File: config.mk
export PLATFORM = asap7
export DESIGN_NAME = trap_controller_flat
export DESIGN_NICKNAME = d
export VERILOG_FILES = /design/src/rtl/trap_pkg.sv /design/src/rtl/trap_controller_if.sv /design/src/rtl/trap_controller_irq_sync_edge.sv /design/src/rtl/trap_controller.sv /design/src/flat_wrapper.sv
export SDC_FILE = /design/constraint.sdc
export NUM_CORES = 1
export LEC_CHECK = 0
export BUFFER_PORTS_ARGS = -buffer_cell BUFx2_ASAP7_75t_R
export CAP_MARGIN = 20
export CORE_AREA = 0.8 0.8 14.6 14.8
export CORNER = BC
export CTS_CLUSTER_DIAMETER = 8
export DETAILED_ROUTE_END_ITERATION = 16
export DIE_AREA = 0 0 15.4 15.6
export GPL_ROUTABILITY_DRIVEN = 0
export PLACE_DENSITY = 0.84
export SLEW_MARGIN = 20
export SYNTH_ARGS = -nofsm -noshare
export SYNTH_HDL_FRONTEND = slang
export SYNTH_SLANG_ARGS = --single-unit
File: constraint.sdc
# times in ps, capacitances in fF
create_clock -name i_clk -period 290 [get_ports i_clk]
set_clock_uncertainty 20 [all_clocks]
set_input_delay 14.5 -clock i_clk [delete_from_list [all_inputs] [get_ports i_clk]]
set_output_delay 14.5 -clock i_clk [all_outputs]
set_load 0.5 [all_outputs]
File: src/rtl/trap_pkg.sv
// Shared types and constants for the trap controller: FSM state encoding,
// CAUSE layout and the standard synchronous exception codes.
package trap_pkg;

  typedef enum logic [1:0] {
    ST_IDLE     = 2'd0,
    ST_ISSUE    = 2'd1,
    ST_WAIT_ACK = 2'd2
  } trap_state_t;

  // Low CAUSE bits that carry the exception / interrupt code
  localparam int CAUSE_CODE_W = 13;

  // Standard synchronous exception cause codes
  localparam logic [5:0] EXC_INSTR_MISALIGNED = 6'd0;
  localparam logic [5:0] EXC_INSTR_FAULT      = 6'd1;
  localparam logic [5:0] EXC_ILLEGAL_INSTR    = 6'd2;
  localparam logic [5:0] EXC_BREAKPOINT       = 6'd3;
  localparam logic [5:0] EXC_LOAD_MISALIGNED  = 6'd4;
  localparam logic [5:0] EXC_LOAD_FAULT       = 6'd5;
  localparam logic [5:0] EXC_STORE_MISALIGNED = 6'd6;
  localparam logic [5:0] EXC_STORE_FAULT      = 6'd7;
  localparam logic [5:0] EXC_ECALL_U          = 6'd8;
  localparam logic [5:0] EXC_ECALL_S          = 6'd9;
  localparam logic [5:0] EXC_ECALL_M          = 6'd11;

  // Interrupt flag position inside CAUSE (the MSB of an XLEN-wide word)
  function automatic int cause_int_bit(input int xlen);
    return xlen - 1;
  endfunction

  // Cause code reported for external interrupt line idx
  function automatic logic [CAUSE_CODE_W-1:0] irq_code(input int base, input int idx);
    return CAUSE_CODE_W'(base + idx);
  endfunction

endpackage

File: src/rtl/trap_controller_if.sv
// Pipeline / CSR-file facing signal bundle of the trap controller.
// master: the trap controller itself; slave: the pipeline and CSR side.
interface trap_controller_if #(
  parameter int XLEN    = 64,
  parameter int NUM_IRQ = 8
);
  logic               i_exc_valid;
  logic [5:0]         i_exc_code;
  logic [XLEN-1:0]    i_exc_pc;
  logic [XLEN-1:0]    i_npc;
  logic               i_instr_boundary;
  logic [NUM_IRQ-1:0] i_irq;
  logic [NUM_IRQ-1:0] i_irq_en;
  logic               i_gie;
  logic               i_de_cs;

  logic               o_cs;
  logic [XLEN-1:0]    o_cause;
  logic [XLEN-1:0]    o_trap_pc;
  logic               o_stall;
  logic               o_flush;
  logic [NUM_IRQ-1:0] o_irq_pending;
  logic               o_ack_err;

  modport master (
    input  i_exc_valid, i_exc_code, i_exc_pc, i_npc, i_instr_boundary,
           i_irq, i_irq_en, i_gie, i_de_cs,
    output o_cs, o_cause, o_trap_pc, o_stall, o_flush, o_irq_pending, o_ack_err
  );

  modport slave (
    output i_exc_valid, i_exc_code, i_exc_pc, i_npc, i_instr_boundary,
           i_irq, i_irq_en, i_gie, i_de_cs,
    input  o_cs, o_cause, o_trap_pc, o_stall, o_flush, o_irq_pending, o_ack_err
  );
endinterface

File: src/rtl/trap_controller_irq_sync_edge.sv
// One external interrupt line: two-flop synchronizer, rising-edge detect
// against a delayed copy, and the sticky pending bit. A fresh edge beats a
// simultaneous clear so no interrupt is ever lost.
module irq_sync_edge (
  input  logic i_clk,
  input  logic i_rst,
  input  logic i_irq,
  input  logic i_clr,
  output logic o_pending
);
  logic r_sync1;
  logic r_sync2;
  logic r_dly;
  logic r_pending;
  logic w_rise;

  assign w_rise = r_sync2 & ~r_dly;

  // Synchronize the line, keep a delayed copy, and set/clear the pending bit
  always_ff @(posedge i_clk or posedge i_rst) begin
    if (i_rst) begin
      r_sync1   <= 1'b0;
      r_sync2   <= 1'b0;
      r_dly     <= 1'b0;
      r_pending <= 1'b0;
    end else begin
      r_sync1   <= i_irq;
      r_sync2   <= r_sync1;
      r_dly     <= r_sync2;
      r_pending <= w_rise | (r_pending & ~i_clr);
    end
  end

  assign o_pending = r_pending;
endmodule

File: src/rtl/trap_controller.sv
// Trap controller: collects synchronous exceptions and external interrupts,
// picks one (exception first, then lowest-index enabled interrupt), issues a
// one-cycle CS/FLUSH with CAUSE and TRAP_PC, and stalls the pipeline until
// the CSR file acknowledges with DE_CS or the acknowledge window expires.
module trap_controller
  import trap_pkg::*;
#(
  parameter int XLEN          = 64,
  parameter int NUM_IRQ       = 8,
  parameter int IRQ_CODE_BASE = 16,
  parameter int ACK_TIMEOUT   = 15
) (
  input logic              i_clk,
  input logic              i_rst,
  trap_controller_if.master bus
);
  localparam int IDX_W   = (NUM_IRQ > 1) ? $clog2(NUM_IRQ) : 1;
  localparam int INT_BIT = cause_int_bit(XLEN);

  trap_state_t       r_state;
  logic              r_cs;
  logic              r_flush;
  logic              r_stall;
  logic              r_ack_err;
  logic [XLEN-1:0]   r_cause;
  logic [XLEN-1:0]   r_trap_pc;
  logic              r_is_irq;
  logic [IDX_W-1:0]  r_idx;
  logic [7:0]        r_cnt;

  logic [NUM_IRQ-1:0] w_pending;
  logic [NUM_IRQ-1:0] w_masked;
  logic [NUM_IRQ-1:0] w_clr;
  logic               w_irq_hit;
  logic [IDX_W-1:0]   w_irq_idx;
  logic               w_irq_take;
  logic               w_ack_irq;
  logic [XLEN-1:0]    w_irq_cause;
  logic [XLEN-1:0]    w_exc_cause;

  // An acknowledged interrupt trap retires exactly the line it captured
  assign w_ack_irq = (r_state == ST_WAIT_ACK) & bus.i_de_cs & r_is_irq;

  for (genvar g = 0; g < NUM_IRQ; g++) begin : g_irq
    assign w_clr[g] = w_ack_irq & (r_idx == IDX_W'(g));

    irq_sync_edge u_sync (
      .i_clk     (i_clk),
      .i_rst     (i_rst),
      .i_irq     (bus.i_irq[g]),
      .i_clr     (w_clr[g]),
      .o_pending (w_pending[g])
    );
  end

  assign w_masked = w_pending & bus.i_irq_en;

  // Priority encoder: scan from the top so the lowest pending index wins
  always_comb begin
    w_irq_hit = 1'b0;
    w_irq_idx = '0;
    for (int i = NUM_IRQ - 1; i >= 0; i--) begin
      if (w_masked[i]) begin
        w_irq_hit = 1'b1;
        w_irq_idx = IDX_W'(i);
      end
    end
  end

  assign w_irq_take  = bus.i_gie & bus.i_instr_boundary & w_irq_hit;
  assign w_exc_cause = XLEN'(bus.i_exc_code);

  // Interrupt CAUSE: flag in the MSB, base-offset code in the low bits
  always_comb begin
    w_irq_cause                     = '0;
    w_irq_cause[INT_BIT]            = 1'b1;
    w_irq_cause[CAUSE_CODE_W-1:0]   = irq_code(IRQ_CODE_BASE, int'(w_irq_idx));
  end

  // Trap FSM with registered CS/FLUSH/STALL, capture registers and ack timer
  always_ff @(posedge i_clk or posedge i_rst) begin
    if (i_rst) begin
      r_state   <= ST_IDLE;
      r_cs      <= 1'b0;
      r_flush   <= 1'b0;
      r_stall   <= 1'b0;
      r_ack_err <= 1'b0;
      r_cause   <= '0;
      r_trap_pc <= '0;
      r_is_irq  <= 1'b0;
      r_idx     <= '0;
      r_cnt     <= '0;
    end else begin
      r_cs    <= 1'b0;
      r_flush <= 1'b0;
      case (r_state)
        ST_IDLE: begin
          if (bus.i_exc_valid) begin
            r_cause   <= w_exc_cause;
            r_trap_pc <= bus.i_exc_pc;
            r_is_irq  <= 1'b0;
            r_state   <= ST_ISSUE;
            r_cs      <= 1'b1;
            r_flush   <= 1'b1;
            r_stall   <= 1'b1;
          end else if (w_irq_take) begin
            r_cause   <= w_irq_cause;
            r_trap_pc <= bus.i_npc;
            r_is_irq  <= 1'b1;
            r_idx     <= w_irq_idx;
            r_state   <= ST_ISSUE;
            r_cs      <= 1'b1;
            r_flush   <= 1'b1;
            r_stall   <= 1'b1;
          end
        end
        ST_ISSUE: begin
          r_state <= ST_WAIT_ACK;
          r_cnt   <= '0;
        end
        ST_WAIT_ACK: begin
          if (bus.i_de_cs) begin
            r_state <= ST_IDLE;
            r_stall <= 1'b0;
          end else if (r_cnt == 8'(ACK_TIMEOUT - 1)) begin
            // Give up; the pending bit is kept so the trap is retried
            r_ack_err <= 1'b1;
            r_state   <= ST_IDLE;
            r_stall   <= 1'b0;
          end else begin
            r_cnt <= r_cnt + 8'd1;
          end
        end
        default: begin
          r_state <= ST_IDLE;
          r_stall <= 1'b0;
        end
      endcase
    end
  end

  assign bus.o_cs          = r_cs;
  assign bus.o_flush       = r_flush;
  assign bus.o_stall       = r_stall;
  assign bus.o_ack_err     = r_ack_err;
  assign bus.o_cause       = r_cause;
  assign bus.o_trap_pc     = r_trap_pc;
  assign bus.o_irq_pending = w_pending;
endmodule

File: src/flat_wrapper.sv
// flat-port wrapper written by rule: the top's interface ports become plain ports
module trap_controller_flat import trap_pkg::*;
#(
  parameter int XLEN          = 64,
  parameter int NUM_IRQ       = 8,
  parameter int IRQ_CODE_BASE = 16,
  parameter int ACK_TIMEOUT   = 15
)
  (i_clk, i_rst, bus_i_exc_valid, bus_i_exc_code, bus_i_exc_pc, bus_i_npc, bus_i_instr_boundary, bus_i_irq, bus_i_irq_en, bus_i_gie, bus_i_de_cs, bus_o_cs, bus_o_cause, bus_o_trap_pc, bus_o_stall, bus_o_flush, bus_o_irq_pending, bus_o_ack_err);
  trap_controller_if #(.XLEN(XLEN), .NUM_IRQ(NUM_IRQ)) bus_i ();
  input logic i_clk;
  input logic i_rst;
  input wire logic [$bits(bus_i.i_exc_valid)-1:0] bus_i_exc_valid;
  input wire logic [$bits(bus_i.i_exc_code)-1:0] bus_i_exc_code;
  input wire logic [$bits(bus_i.i_exc_pc)-1:0] bus_i_exc_pc;
  input wire logic [$bits(bus_i.i_npc)-1:0] bus_i_npc;
  input wire logic [$bits(bus_i.i_instr_boundary)-1:0] bus_i_instr_boundary;
  input wire logic [$bits(bus_i.i_irq)-1:0] bus_i_irq;
  input wire logic [$bits(bus_i.i_irq_en)-1:0] bus_i_irq_en;
  input wire logic [$bits(bus_i.i_gie)-1:0] bus_i_gie;
  input wire logic [$bits(bus_i.i_de_cs)-1:0] bus_i_de_cs;
  output wire logic [$bits(bus_i.o_cs)-1:0] bus_o_cs;
  output wire logic [$bits(bus_i.o_cause)-1:0] bus_o_cause;
  output wire logic [$bits(bus_i.o_trap_pc)-1:0] bus_o_trap_pc;
  output wire logic [$bits(bus_i.o_stall)-1:0] bus_o_stall;
  output wire logic [$bits(bus_i.o_flush)-1:0] bus_o_flush;
  output wire logic [$bits(bus_i.o_irq_pending)-1:0] bus_o_irq_pending;
  output wire logic [$bits(bus_i.o_ack_err)-1:0] bus_o_ack_err;
  assign bus_i.i_exc_valid = bus_i_exc_valid;
  assign bus_i.i_exc_code = bus_i_exc_code;
  assign bus_i.i_exc_pc = bus_i_exc_pc;
  assign bus_i.i_npc = bus_i_npc;
  assign bus_i.i_instr_boundary = bus_i_instr_boundary;
  assign bus_i.i_irq = bus_i_irq;
  assign bus_i.i_irq_en = bus_i_irq_en;
  assign bus_i.i_gie = bus_i_gie;
  assign bus_i.i_de_cs = bus_i_de_cs;
  assign bus_o_cs = bus_i.o_cs;
  assign bus_o_cause = bus_i.o_cause;
  assign bus_o_trap_pc = bus_i.o_trap_pc;
  assign bus_o_stall = bus_i.o_stall;
  assign bus_o_flush = bus_i.o_flush;
  assign bus_o_irq_pending = bus_i.o_irq_pending;
  assign bus_o_ack_err = bus_i.o_ack_err;
  trap_controller #(.XLEN(XLEN), .NUM_IRQ(NUM_IRQ), .IRQ_CODE_BASE(IRQ_CODE_BASE), .ACK_TIMEOUT(ACK_TIMEOUT)) u_core (.i_clk(i_clk), .i_rst(i_rst), .bus(bus_i));
endmodule
# After elaboration in Yosys (flattened, before gate mapping)
# Cells that the tools add are included.
# op_classes
n_bitwise,56
add_sub_neg,2
n_eq_ne,14
mux,37
n_reduce_logical,10
# op_table
op,count
64-bit two-way mux,4
1-bit AND,28
3-bit two-way mux,8
1-bit inverter,19
1-bit two-way mux,16
8-bit two-way mux,2
8-bit one-hot mux with 2 select lines,1
"3-bit equality test, second input constant",4
3-bit AND reduction,4
"8-bit by 1-bit adder with 8-bit output, second input constant",1
8-bit AND,1
"8-bit by 4-bit equality test with 1-bit output, second input constant",1
2-bit two-way mux,4
1-bit OR,8
"5-bit by 3-bit adder with 6-bit output, first input constant",1
"3-bit by 2-bit equality test with 1-bit output, second input constant",2
2-bit one-hot mux with 3 select lines,1
"2-bit inequality test, second input constant",2
2-bit AND reduction,2
2-bit nonzero test,2
"3-bit by 1-bit equality test with 1-bit output, second input constant",1
3-bit zero test,1
"3-bit by 2-bit inequality test with 1-bit output, second input constant",1
"3-bit inequality test, second input constant",1
4 further kinds,4
# word_totals
register_bits,177
input_bits,156
word_cells,160
output_inout_bits,140

# Depth between registers and ports, before layout
# Gate-level depths: netlist of the first run.
# logic_depth
depth_word,13
ltp_mapped,8
mapped_depth_nobuf,6

# Hierarchy
# A second synthesis of the first run with hierarchy kept.
# hier_totals
hier_cells,705
area_unflattened_um2,92.656
# by_module_without_submodules
mod,cells_per_inst,area_each_um2,n_inst,seq_area_each_um2
trap_controller,617,76.910,1,32.980
irq_sync_edge,11,1.968,8,1.516

# Worst setup path before layout of the first run
# OpenSTA, ideal clock, no wires.
# synth_path
path_kind,reg-to-reg
from,register u_core.r_state[1]
to,"register u_core.r_trap_pc[40], in the netlist u_core.bus.o_trap_pc[40]"
required_time_ps,255.2
n_path_buf,3
stages_incl_launch_ff,9
period_less_slack_ps,222.1
setup_ps,14.8
arrival_time_ps,187.4
path_slack_ps,67.9
path_cell_list,DFFASRHQNx1 NAND2x1 OR2x2 BUFx2 OA21x2 INVx3 BUFx12f BUFx6f OA211x2
# synth_between
elab_chain_cells,2
# synth_rtl
item,line,rtl
"start, declared",trap_controller.sv:20,trap_state_t r_state;
"start signal, assigned",trap_controller.sv:83,r_state <= ST_IDLE;
"start signal, assigned",trap_controller.sv:102,r_state <= ST_ISSUE;
"start signal, assigned",trap_controller.sv:111,r_state <= ST_ISSUE;
2-bit zero test,trap_controller.sv:96,case (r_state)
2-bit AND reduction (no source line),n/a,
"end signal, assigned",trap_controller.sv:100,r_trap_pc <= bus.i_exc_pc;
"end signal, assigned",trap_controller.sv:108,r_trap_pc <= bus.i_npc;
"end, declared",trap_controller.sv:26,logic [XLEN-1:0] r_trap_pc;
# Every way passes these cells.
# A chain may end at the register's enable or synchronous reset.

# Final worst setup path of the first run
# layout_path
from,register u_core.r_state[1]
to,"register u_core.r_trap_pc[20], in the netlist u_core.bus.o_trap_pc[20]"
# The elaborated chain is that of the path after synthesis.

==> qor.csv, run 1 <==
metric,value,unit
worst_slew_margin_rel,0.2839,
setup.reg_to_reg.worst_slack,10,ps
multiInputGateArea,32.46,um^2
synth_warnings,1,
detailed_routing_iterations_pass_1,4,
min-delay-path-class,input port to flip-flop,
run_status,finished with violations,
fmaxAchievable,3.576,GHz
final.period_utilization,0.9643,
placement_rows,51,
cp_top_family,simple AND/OR/NAND/NOR gates,
syn_area,92.51,um^2
timing_worst_slew_pin_value,229.2,ps
worst_setup_path_end_kind,flip-flop,
violated_checks,hold timing,
worst_path_required_time,327,ps
syn-mean-instance-area,0.1412,um^2
detail_route.iter0.violations,441,
wl_per_cell,2.327,um
layout_overhead_on_the_synthesized_area,66.45,%
most_common_cell_after_layout_fill_and_taps_aside,BUFx2_ASAP7_75t_R,
path_cells,"NAND2x2, BUFx6f, OR5x1, OA211x2, BUFx2",
hold_slack,-14.98,ps
post_synth_num_cell_types,35,
tritoncts,done,
io_pins,296,
synth_seq_area_share,0.4876,
post-route-drc-count,0,
first_global_vias,8498,
clk_latency,66,ps
avgViaCountPerCell,6.894,
nFillCells,633,
vias,10824,
reg2regPathDepth,5,
setup_viol,0,
post-dp-hpwl,1.621,mm
drt.antenna.violating_nets,0,
route.final.wire_length,3.653,mm
initial_utilization,0.4879,
die_height,15.60,um
dpl_worst_slack,41.56,ps
cts_made_buffers,17,
die_area,240.2,um^2
postSynthCellCount,655,
dieWidth,15.40,um
peakVddDrop,9.965,mV
worstPathMaxFanout,129,
worst-path-buf-inv,2,
cts.reportedPaths.clkPinSlew,13,ps
max_cap_violations,0,
overall_global_routing_resource_usage,0.1370,
wire_length_of_the_first_global_routing_pass,4.211,mm
cp.arrival,317,ps
clk_sink_count,119,
power_total,3.282,mW
unrepaired_setup_endpoints_after_global_routing,no,
worstSetupPathType,flip-flop to flip-flop,
holdPathStages,4,
timing.critical_path.depth,5,
clock_tree.buffer_depth,2,
layout.cells.most_common_list,"719 x BUFx2_ASAP7_75t_R, 119 x DFFASRHQNx1_ASAP7_75t_R, 119 x TIEHIx1_ASAP7_75t_R, 100 x INVx1_ASAP7_75t_R, 70 x OR3x1_ASAP7_75t_R",
drive_gt1_frac,0.5899,
tns,0,ps
numPlacedInstances,1057,
stdcell_count,1570,
cpPeakStageDelay,60,ps
antenna-diode-count,0,
drv_slew,0,
cts-root-buf,BUFx4_ASAP7_75t_R,
finalHoldViolations,11,
port_buffers,238,
layout_min_cycle_time,279.6,ps
grt_max_degree,130,
global_route.overflow_total,0,
final-seq-area,45.11,um^2
power.static_leakage,80.16,nW
fin_ws,10.35,ps
synth-seq-cells,119,
area_inside_the_core_boundary,189.6,um^2
worst_path_max_delay_cell,DFFASRHQNx1_ASAP7_75t_R,
p_per_area,21310,nW/um^2
design.final.nets,1611,
worstSetupStartpointType,flip-flop,
cts_htree_levels,4,
[what timing repair did]
item,CTS,global route
hold buffers,219,262
setup endpoints to repair,0,0
gates resized for setup,0,0
endpoints found under the hold margin,155,92
setup buffers,0,0
[where the power goes]
group	internal [mW]	leakage [nW]	switching [mW]
logic	0.830	61.1	0.706
registers	0.894	14.3	0.121
clock network	0.376	4.70	0.354
[worst paths after layout]
path                                           startpoint                                to
min in group asynchronous                           i_rst  u_core.g_irq[6].u_sync.o_pending
setup reg to reg                        u_core.r_state[1]          u_core.bus.o_trap_pc[20]
setup / recovery                        u_core.r_state[1]          u_core.bus.o_trap_pc[20]
hold reg to reg            u_core.g_irq[7].u_sync.r_sync1    u_core.g_irq[7].u_sync.r_sync2
hold / removal                              bus_i_npc[17]          u_core.bus.o_trap_pc[17]
max in group asynchronous                           i_rst          u_core.bus.o_trap_pc[41]
[cell type report]
| type | instances | share of cell area |
|---|---|---|
| timing repair buffer | 729 | 0.3487 |
| sequential | 119 | 0.2930 |
| multi-input combinational | 301 | 0.2108 |
| tie | 176 | 0.05000 |
| inverter | 111 | 0.03295 |
| clock inverter | 15 | 0.02339 |
| clock buffer | 17 | 0.02187 |
| tap | 102 | 0.01932 |
[flip-flops by register name, summed over array words and instances, names as in the netlist]
register                       cells
u_core.bus.o_ack_err               1
u_core.bus.o_cause                 7
u_core.bus.o_cs                    1
u_core.bus.o_stall                 1
u_core.bus.o_trap_pc              64
u_core.g_irq.u_sync.o_pending      8
u_core.g_irq.u_sync.r_dly          8
u_core.g_irq.u_sync.r_sync1        8
u_core.g_irq.u_sync.r_sync2        8
u_core.r_cnt                       8
u_core.r_idx                       3
u_core.r_state                     2
[metal layers]
layer | track usage | up-vias | wire length [um]
M5 | 0.06231 | 2 | 241
M4 | 0.05187 | 296 | 566
M6 | 0 | 0 | 0
M7 | 0 | - | 0
M1 | - | 3656 | -
M3 | 0.2742 | 1450 | 1887
M2 | 0.2868 | 5420 | 958
[Yosys cell counts]
cell type                instances  area [um^2]
TIEHIx1_ASAP7_75t_R              1      0.04374
DFFASRHQNx1_ASAP7_75t_R        119        45.11
AO21x1_ASAP7_75t_R              13        1.137
INVx3_ASAP7_75t_R                3       0.2187
OA31x2_ASAP7_75t_R               1       0.2187
NOR2x1_ASAP7_75t_R               7       0.6124
XOR2x2_ASAP7_75t_R               3       0.4811
INVx1_ASAP7_75t_R              102        4.461
BUFx12f_ASAP7_75t_R              2       0.5249
BUFx4f_ASAP7_75t_R               2       0.2333
AND5x1_ASAP7_75t_R               3       0.3499
AND5x2_ASAP7_75t_R               1       0.2916
AOI22x1_ASAP7_75t_R              6       0.8748
OR3x1_ASAP7_75t_R               70        6.124
OR5x1_ASAP7_75t_R               64        7.465
AOI211x1_ASAP7_75t_R             1       0.1750
NOR3x1_ASAP7_75t_R               4       0.6415
BUFx3_ASAP7_75t_R                1      0.08748
INVx2_ASAP7_75t_R                6       0.3499
NAND2x1_ASAP7_75t_R             12        1.050
AND2x2_ASAP7_75t_R              10       0.8748
AO22x1_ASAP7_75t_R               3       0.3937
OR2x2_ASAP7_75t_R                3       0.2624
TIELOx1_ASAP7_75t_R              1      0.04374
OA22x2_ASAP7_75t_R               1       0.1458
OA222x2_ASAP7_75t_R              1       0.1750
OR4x1_ASAP7_75t_R                2       0.2041
OAI21x1_ASAP7_75t_R              5       0.5832
BUFx6f_ASAP7_75t_R               7        1.021
AND3x1_ASAP7_75t_R               7       0.6124
AOI21x1_ASAP7_75t_R              9        1.050
OA21x2_ASAP7_75t_R               5       0.5103
AO32x1_ASAP7_75t_R               2       0.2333
BUFx2_ASAP7_75t_R              110        8.019
OA211x2_ASAP7_75t_R             68        7.932
[worst register-to-register path: stages (launching register included)]
cell and delay (ps):
DFFASRHQNx1_ASAP7_75t_R 60, NAND2x2_ASAP7_75t_R 11, BUFx6f_ASAP7_75t_R 29, OR5x1_ASAP7_75t_R 110, OA211x2_ASAP7_75t_R 30, BUFx2_ASAP7_75t_R 14
[cell families (layout without fill, tap and decap cells)]
group | count (synthesis) | count (layout) | synth area share
simple gates | 183 | 183 | 0.1998
xor+xnor | 3 | 3 | 0.005201
buf+inv | 233 | 872 | 0.1612
other cells | 2 | 176 | 0.0009456
compound gates | 115 | 115 | 0.1452
flops | 119 | 119 | 0.4876
[per-stage QoR]
step	cell area [um^2]	util
2_1_floorplan	100.1	-
3_3_place_gp	111.9	0.5904
3_5_place_dp	111.9	0.5904
4_1_cts	134.9	0.7113
5_1_grt	154.0	0.8121
6_report	154.0	0.8121
Note: power is estimated with default switching activity, not from simulation.
==> inputs of run 2 (changes only) <==
==> constraint.sdc (replaced) <==
# times in ps, capacitances in fF
create_clock -name i_clk -period 290 [get_ports i_clk]
set_clock_uncertainty 20 [all_clocks]
set_input_delay 29 -clock i_clk [delete_from_list [all_inputs] [get_ports i_clk]]
set_output_delay 29 -clock i_clk [all_outputs]
set_load 0.5 [all_outputs]
==> run 2 against run 1 <==
The flow now finishes without violations. Global-route usage shrank 0.56 points. Final cell count shrank 9.4%. Largest power group unchanged. Maximum frequency shrank 2.7%.
==> qor.csv, run 2 (same netlist as run 1, synthesis figures left out) <==
metric,value,unit
clk_latency,62,ps
worst_path_required_time,326,ps
global_route.overflow_total,0,
timing_worst_slew_pin_value,211.0,ps
grt_max_degree,130,
setup_viol,0,
cp.arrival,324,ps
worstSetupStartpointType,flip-flop,
clock_tree.buffer_depth,2,
layout_overhead_on_the_synthesized_area,53.71,%
port_buffers,238,
worst_slew_margin_rel,0.3406,
worstPathMaxFanout,129,
clk_sink_count,119,
p_per_area,21910,nW/um^2
max_ffs_per_register,64,
vias,9682,
numPlacedInstances,1061,
cts-root-buf,BUFx4_ASAP7_75t_R,
worst-path-buf-inv,2,
antenna-diode-count,0,
initial_utilization,0.4879,
die_height,15.60,um
cpPeakStageDelay,59,ps
route.final.wire_length,3.005,mm
path_cells,"NAND2x2, BUFx6f, OR5x1, OA211x2, BUFx2",
tns,0,ps
max_cap_violations,0,
worstSetupPathType,flip-flop to flip-flop,
layout.cells.most_common_list,"567 x BUFx2_ASAP7_75t_R, 119 x DFFASRHQNx1_ASAP7_75t_R, 119 x TIEHIx1_ASAP7_75t_R, 100 x INVx1_ASAP7_75t_R, 70 x OR3x1_ASAP7_75t_R",
run_status,completed,
cp_top_family,simple AND/OR/NAND/NOR gates,
unrepaired_setup_endpoints_after_global_routing,no,
peakVddDrop,10.08,mV
dieWidth,15.40,um
layout_min_cycle_time,287.5,ps
most_common_cell_after_layout_fill_and_taps_aside,BUFx2_ASAP7_75t_R,
die_area,240.2,um^2
overall_global_routing_resource_usage,0.1314,
post-dp-hpwl,1.662,mm
power_total,3.115,mW
cts_htree_levels,4,
power.static_leakage,70.41,nW
hold_slack,0.4444,ps
drv_slew,0,
io_pins,296,
final.period_utilization,0.9913,
tritoncts,done,
drt.antenna.violating_nets,0,
finalHoldViolations,0,
placement_rows,51,
postCtsResizedCells,0,
worst_setup_path_end_kind,flip-flop,
cts_made_buffers,17,
wl_per_cell,2.113,um
wire_length_of_the_first_global_routing_pass,4.129,mm
post-route-drc-count,0,
avgViaCountPerCell,6.809,
design.final.nets,1463,
area_inside_the_core_boundary,189.6,um^2
stdcell_count,1422,
first_global_vias,8354,
drive_gt1_frac,0.5439,
detail_route.iter0.violations,389,
detailed_routing_iterations_pass_1,7,
cts.reportedPaths.clkPinSlew,12,ps
min-delay-path-class,input port to async pin,
fmaxAchievable,3.479,GHz
worst_path_max_delay_cell,DFFASRHQNx1_ASAP7_75t_R,
## run 2: power breakdown
group          switching, mW  internal, mW  total (mW)
logic                  0.645         0.769        1.41
registers              0.107         0.894        1.00
clock network          0.332         0.368       0.700
## run 2: per-stage QoR
step | area, um^2 | setup slack [ps] | util
4_1_cts | 134.2 | 33.05 | 0.7077
2_1_floorplan | 100.1 | 20.45 | -
3_3_place_gp | 112.2 | 51.23 | 0.5916
5_1_grt | 142.2 | 18.43 | 0.7499
3_5_place_dp | 112.2 | 49.67 | 0.5916
6_report | 142.2 | 2.528 | 0.7499
## run 2: worst paths after layout
kind | from | endpoint | slack, ps | cells past startpoint
hold / removal | i_rst | u_core.r_cnt[0] | 0.4 | 4
setup / recovery | u_core.r_state[1] | u_core.bus.o_trap_pc[20] | 3 | 5
min in group i_clk | bus_i_npc[9] | u_core.bus.o_trap_pc[9] | 1 | 4
max in group asynchronous | i_rst | u_core.bus.o_trap_pc[50] | 169 | 5
hold reg to reg | u_core.g_irq[0].u_sync.r_sync1 | u_core.g_irq[0].u_sync.r_sync2 | 10 | 1
setup reg to reg | u_core.r_state[1] | u_core.bus.o_trap_pc[20] | 3 | 5
## run 2: what timing repair did
action / 4_1_cts / 5_1_grt
hold endpoints to repair: 140 / 78
setup buffers: 0 / 0
setup endpoints to repair: 0 / 0
hold buffers: 219 / 110
## run 2: final cells by class
type | instances | area (um^2)
clock buffers | 17 | 3.368
clock inverters | 15 | 2.668
fillers | 767 | 47.41
inverters | 111 | 5.074
multi-input cells | 301 | 32.46
flip-flops and latches | 119 | 45.11
well taps | 102 | 2.974
tie cells | 176 | 7.698
repair buffers | 581 | 42.85
## run 2: worst register-to-register path, stage by stage, from the launching register on
cell	delay [ps]
DFFASRHQNx1_ASAP7_75t_R	59
NAND2x2_ASAP7_75t_R	11
BUFx6f_ASAP7_75t_R	30
OR5x1_ASAP7_75t_R	118
OA211x2_ASAP7_75t_R	30
BUFx2_ASAP7_75t_R	14
## run 2: layer usage
metal,track usage,wire length [um]
M3,0.2670,1509
M6,0,0
M2,0.2872,826
M5,0.04431,196
M7,0,0
M4,0.04637,472
==> inputs of run 3 (changes only) <==
--- a/config.mk
+++ b/config.mk
@@ -7,13 +7,14 @@
 export LEC_CHECK = 0
 export BUFFER_PORTS_ARGS = -buffer_cell BUFx2_ASAP7_75t_R
 export CAP_MARGIN = 20
-export CORE_AREA = 0.8 0.8 14.6 14.8
+export CELL_PAD_IN_SITES_DETAIL_PLACEMENT = 1
+export CELL_PAD_IN_SITES_GLOBAL_PLACEMENT = 2
+export CORE_AREA = 0.8 0.8 17.7 17.9
 export CORNER = BC
 export CTS_CLUSTER_DIAMETER = 8
 export DETAILED_ROUTE_END_ITERATION = 16
-export DIE_AREA = 0 0 15.4 15.6
-export GPL_ROUTABILITY_DRIVEN = 0
-export PLACE_DENSITY = 0.84
+export DIE_AREA = 0 0 18.5 18.7
+export PLACE_DENSITY = 0.89
 export SLEW_MARGIN = 20
 export SYNTH_ARGS = -nofsm -noshare
 export SYNTH_HDL_FRONTEND = slang
==> constraint.sdc (replaced) <==
# times in ps, capacitances in fF
create_clock -name i_clk -period 360 [get_ports i_clk]
set_clock_uncertainty 20 [all_clocks]
set_input_delay 36 -clock i_clk [delete_from_list [all_inputs] [get_ports i_clk]]
set_output_delay 36 -clock i_clk [all_outputs]
set_load 0.5 [all_outputs]
==> run 3 against run 2 <==
Utilization is 28 points lower. Global-route usage is 3.1 points lower. Die area is 44% higher. Clock power is 18% lower. Final cell count is 6.8% lower.
==> qor.csv, run 3 (same netlist as run 1, synthesis figures left out) <==
metric,value,unit
p_per_area,18260,nW/um^2
max_cap_violations,0,
cts_htree_levels,4,
power.static_leakage,64.97,nW
cts-root-buf,BUFx4_ASAP7_75t_R,
detail_route.iter0.violations,143,
wl_per_cell,2.153,um
most_common_cell_after_layout_fill_and_taps_aside,BUFx2_ASAP7_75t_R,
cp.arrival,335,ps
worstPathMaxFanout,73,
reg2regPathDepth,7,
detailed_routing_iterations_pass_1,4,
die_height,18.70,um
clock_tree.buffer_depth,2,
finalHoldViolations,0,
worstSetupStartpointType,flip-flop,
setup.reg_to_reg.worst_slack,52,ps
route.final.wire_length,2.853,mm
placement_rows,63,
global_route.overflow_total,0,
wl_m2,985,um
holdPathStages,5,
post-dp-hpwl,1.821,mm
reg_to_reg_startpoint,u_core.g_irq[2].u_sync.o_pending,
initial_utilization,0.3228,
first_global_vias,8496,
min-delay-path-class,input port to flip-flop,
worstSetupPathType,flip-flop to flip-flop,
vias,8602,
worst_setup_path_end_kind,flip-flop,
antenna-diode-count,0,
routed-wl-m4,333,um
tns,0,ps
area_inside_the_core_boundary,286.6,um^2
final.period_utilization,0.8554,
layout.cells.most_common_list,"451 x BUFx2_ASAP7_75t_R, 119 x DFFASRHQNx1_ASAP7_75t_R, 119 x TIEHIx1_ASAP7_75t_R, 100 x INVx1_ASAP7_75t_R, 70 x OR3x1_ASAP7_75t_R",
clk_sink_count,119,
placedInstanceArea,112.3,um^2
setup_viol,0,
run_status,completed,
die_area,346.0,um^2
port_buffers,238,
worst_path_required_time,388,ps
drt.antenna.violating_nets,0,
overall_global_routing_resource_usage,0.1001,
m3RoutedLength,1.366,mm
gp_routability_congestion,0.5535,
avgViaCountPerCell,6.492,
layout_overhead_on_the_synthesized_area,45.48,%
fmaxAchievable,3.247,GHz
post-route-drc-count,0,
drive_gt1_frac,0.4979,
worst_hold_path.endpoint,u_core.r_idx[2],
cts.reportedPaths.clkPinSlew,12,ps
tritoncts,done,
io_pins,296,
peakVddDrop,7.045,mV
hp-start,bus_i_irq_en[2],
max_ffs_per_register,64,
finish.instance_area,134.6,um^2
unrepaired_setup_endpoints_after_global_routing,no,
clk_latency,63,ps
postCtsResizedCells,0,
layout_min_cycle_time,307.9,ps
grt_max_degree,130,
worst_slew_margin_rel,0.2528,
timing_worst_slew_pin_value,239.1,ps
design.final.nets,1342,
wire_length_of_the_first_global_routing_pass,4.376,mm
dieWidth,18.50,um
cts_made_buffers,17,
r2r_end,u_core.bus.o_trap_pc[12],
drv_slew,0,
## run 3: cell count changes in the layout (fill, tap and decap cells not counted), sizes merged
cell and delta:
BUF -120, CKINVDC +3, INV -4
## run 3: how the worst max path moves through the flow
| stage | from | endpoint | slack, ps | depth (start not counted) |
|---|---|---|---|---|
| after floorplan | i_rst | u_core.bus.o_ack_err | 83 | 1 |
| after global placement | bus_i_exc_valid | u_core.bus.o_trap_pc[38] | 88 | 6 |
| after detailed placement | bus_i_exc_valid | u_core.bus.o_trap_pc[38] | 86 | 6 |
| after CTS | u_core.g_irq[2].u_sync.o_pending | u_core.bus.o_trap_pc[4] | 73 | 7 |
| after global routing | u_core.g_irq[2].u_sync.o_pending | u_core.bus.o_trap_pc[12] | 48 | 7 |
| final | u_core.g_irq[2].u_sync.o_pending | u_core.bus.o_trap_pc[12] | 52 | 7 |
## run 3: worst max-delay path, stage by stage, from the launching register on
cell and delay (ps):
DFFASRHQNx1_ASAP7_75t_R 52, INVx3_ASAP7_75t_R 8, AOI22x1_ASAP7_75t_R 19, AND5x2_ASAP7_75t_R 30, BUFx3_ASAP7_75t_R 43, OR5x1_ASAP7_75t_R 39, OA211x2_ASAP7_75t_R 20, BUFx2_ASAP7_75t_R 14
## run 3: what timing repair did
action,4_1_cts,5_1_grt
hold buffers,212,1
endpoints found under the hold margin,134,1
setup buffers,0,0
## run 3: where the power goes
part,internal [mW],switching [mW]
registers,0.720,0.0814
clock network,0.308,0.269
logic,0.593,0.486
## run 3: layout make-up
cell class,count,area (um^2)
Tap cell,126,3.674
Sequential cell,119,45.11
Timing Repair Buffer,460,33.84
Inverter,111,5.074
Clock buffer,18,3.543
Clock inverter,14,3.193
Multi-Input combinational cell,301,32.46
Fill cell,2035,152.0
Tie cell,176,7.698
## run 3: layer usage
| metal | GRT usage | vias to the layer above | part of all wire |
|---|---|---|---|
| M1 | - | 3118 | - |
| M2 | 0.2170 | 4636 | 0.35 |
| M3 | 0.1975 | 660 | 0.48 |
| M4 | 0.03796 | 188 | 0.12 |
| M5 | 0.04056 | 0 | 0.059 |
| M6 | 0 | 0 | 0 |
| M7 | 0 | - | 0 |
## run 3: per-stage QoR
| step | cells | utilization | worst slack [ps] | hold WS (ps) | total power, mW |
|---|---|---|---|---|---|
| floorplan | 829 | - | 83.45 | 6.028 | 1.455 |
| global placement | 1080 | 0.3919 | 88.09 | 11.02 | 1.663 |
| detailed placement | 1080 | 0.3919 | 86.27 | 11.42 | 1.670 |
| CTS | 1324 | 0.4694 | 72.81 | 0.06385 | 2.447 |
| global route | 1325 | 0.4696 | 47.78 | 0.6700 | 2.547 |
| finish | 1325 | 0.4696 | 52.07 | 3.612 | 2.457 |
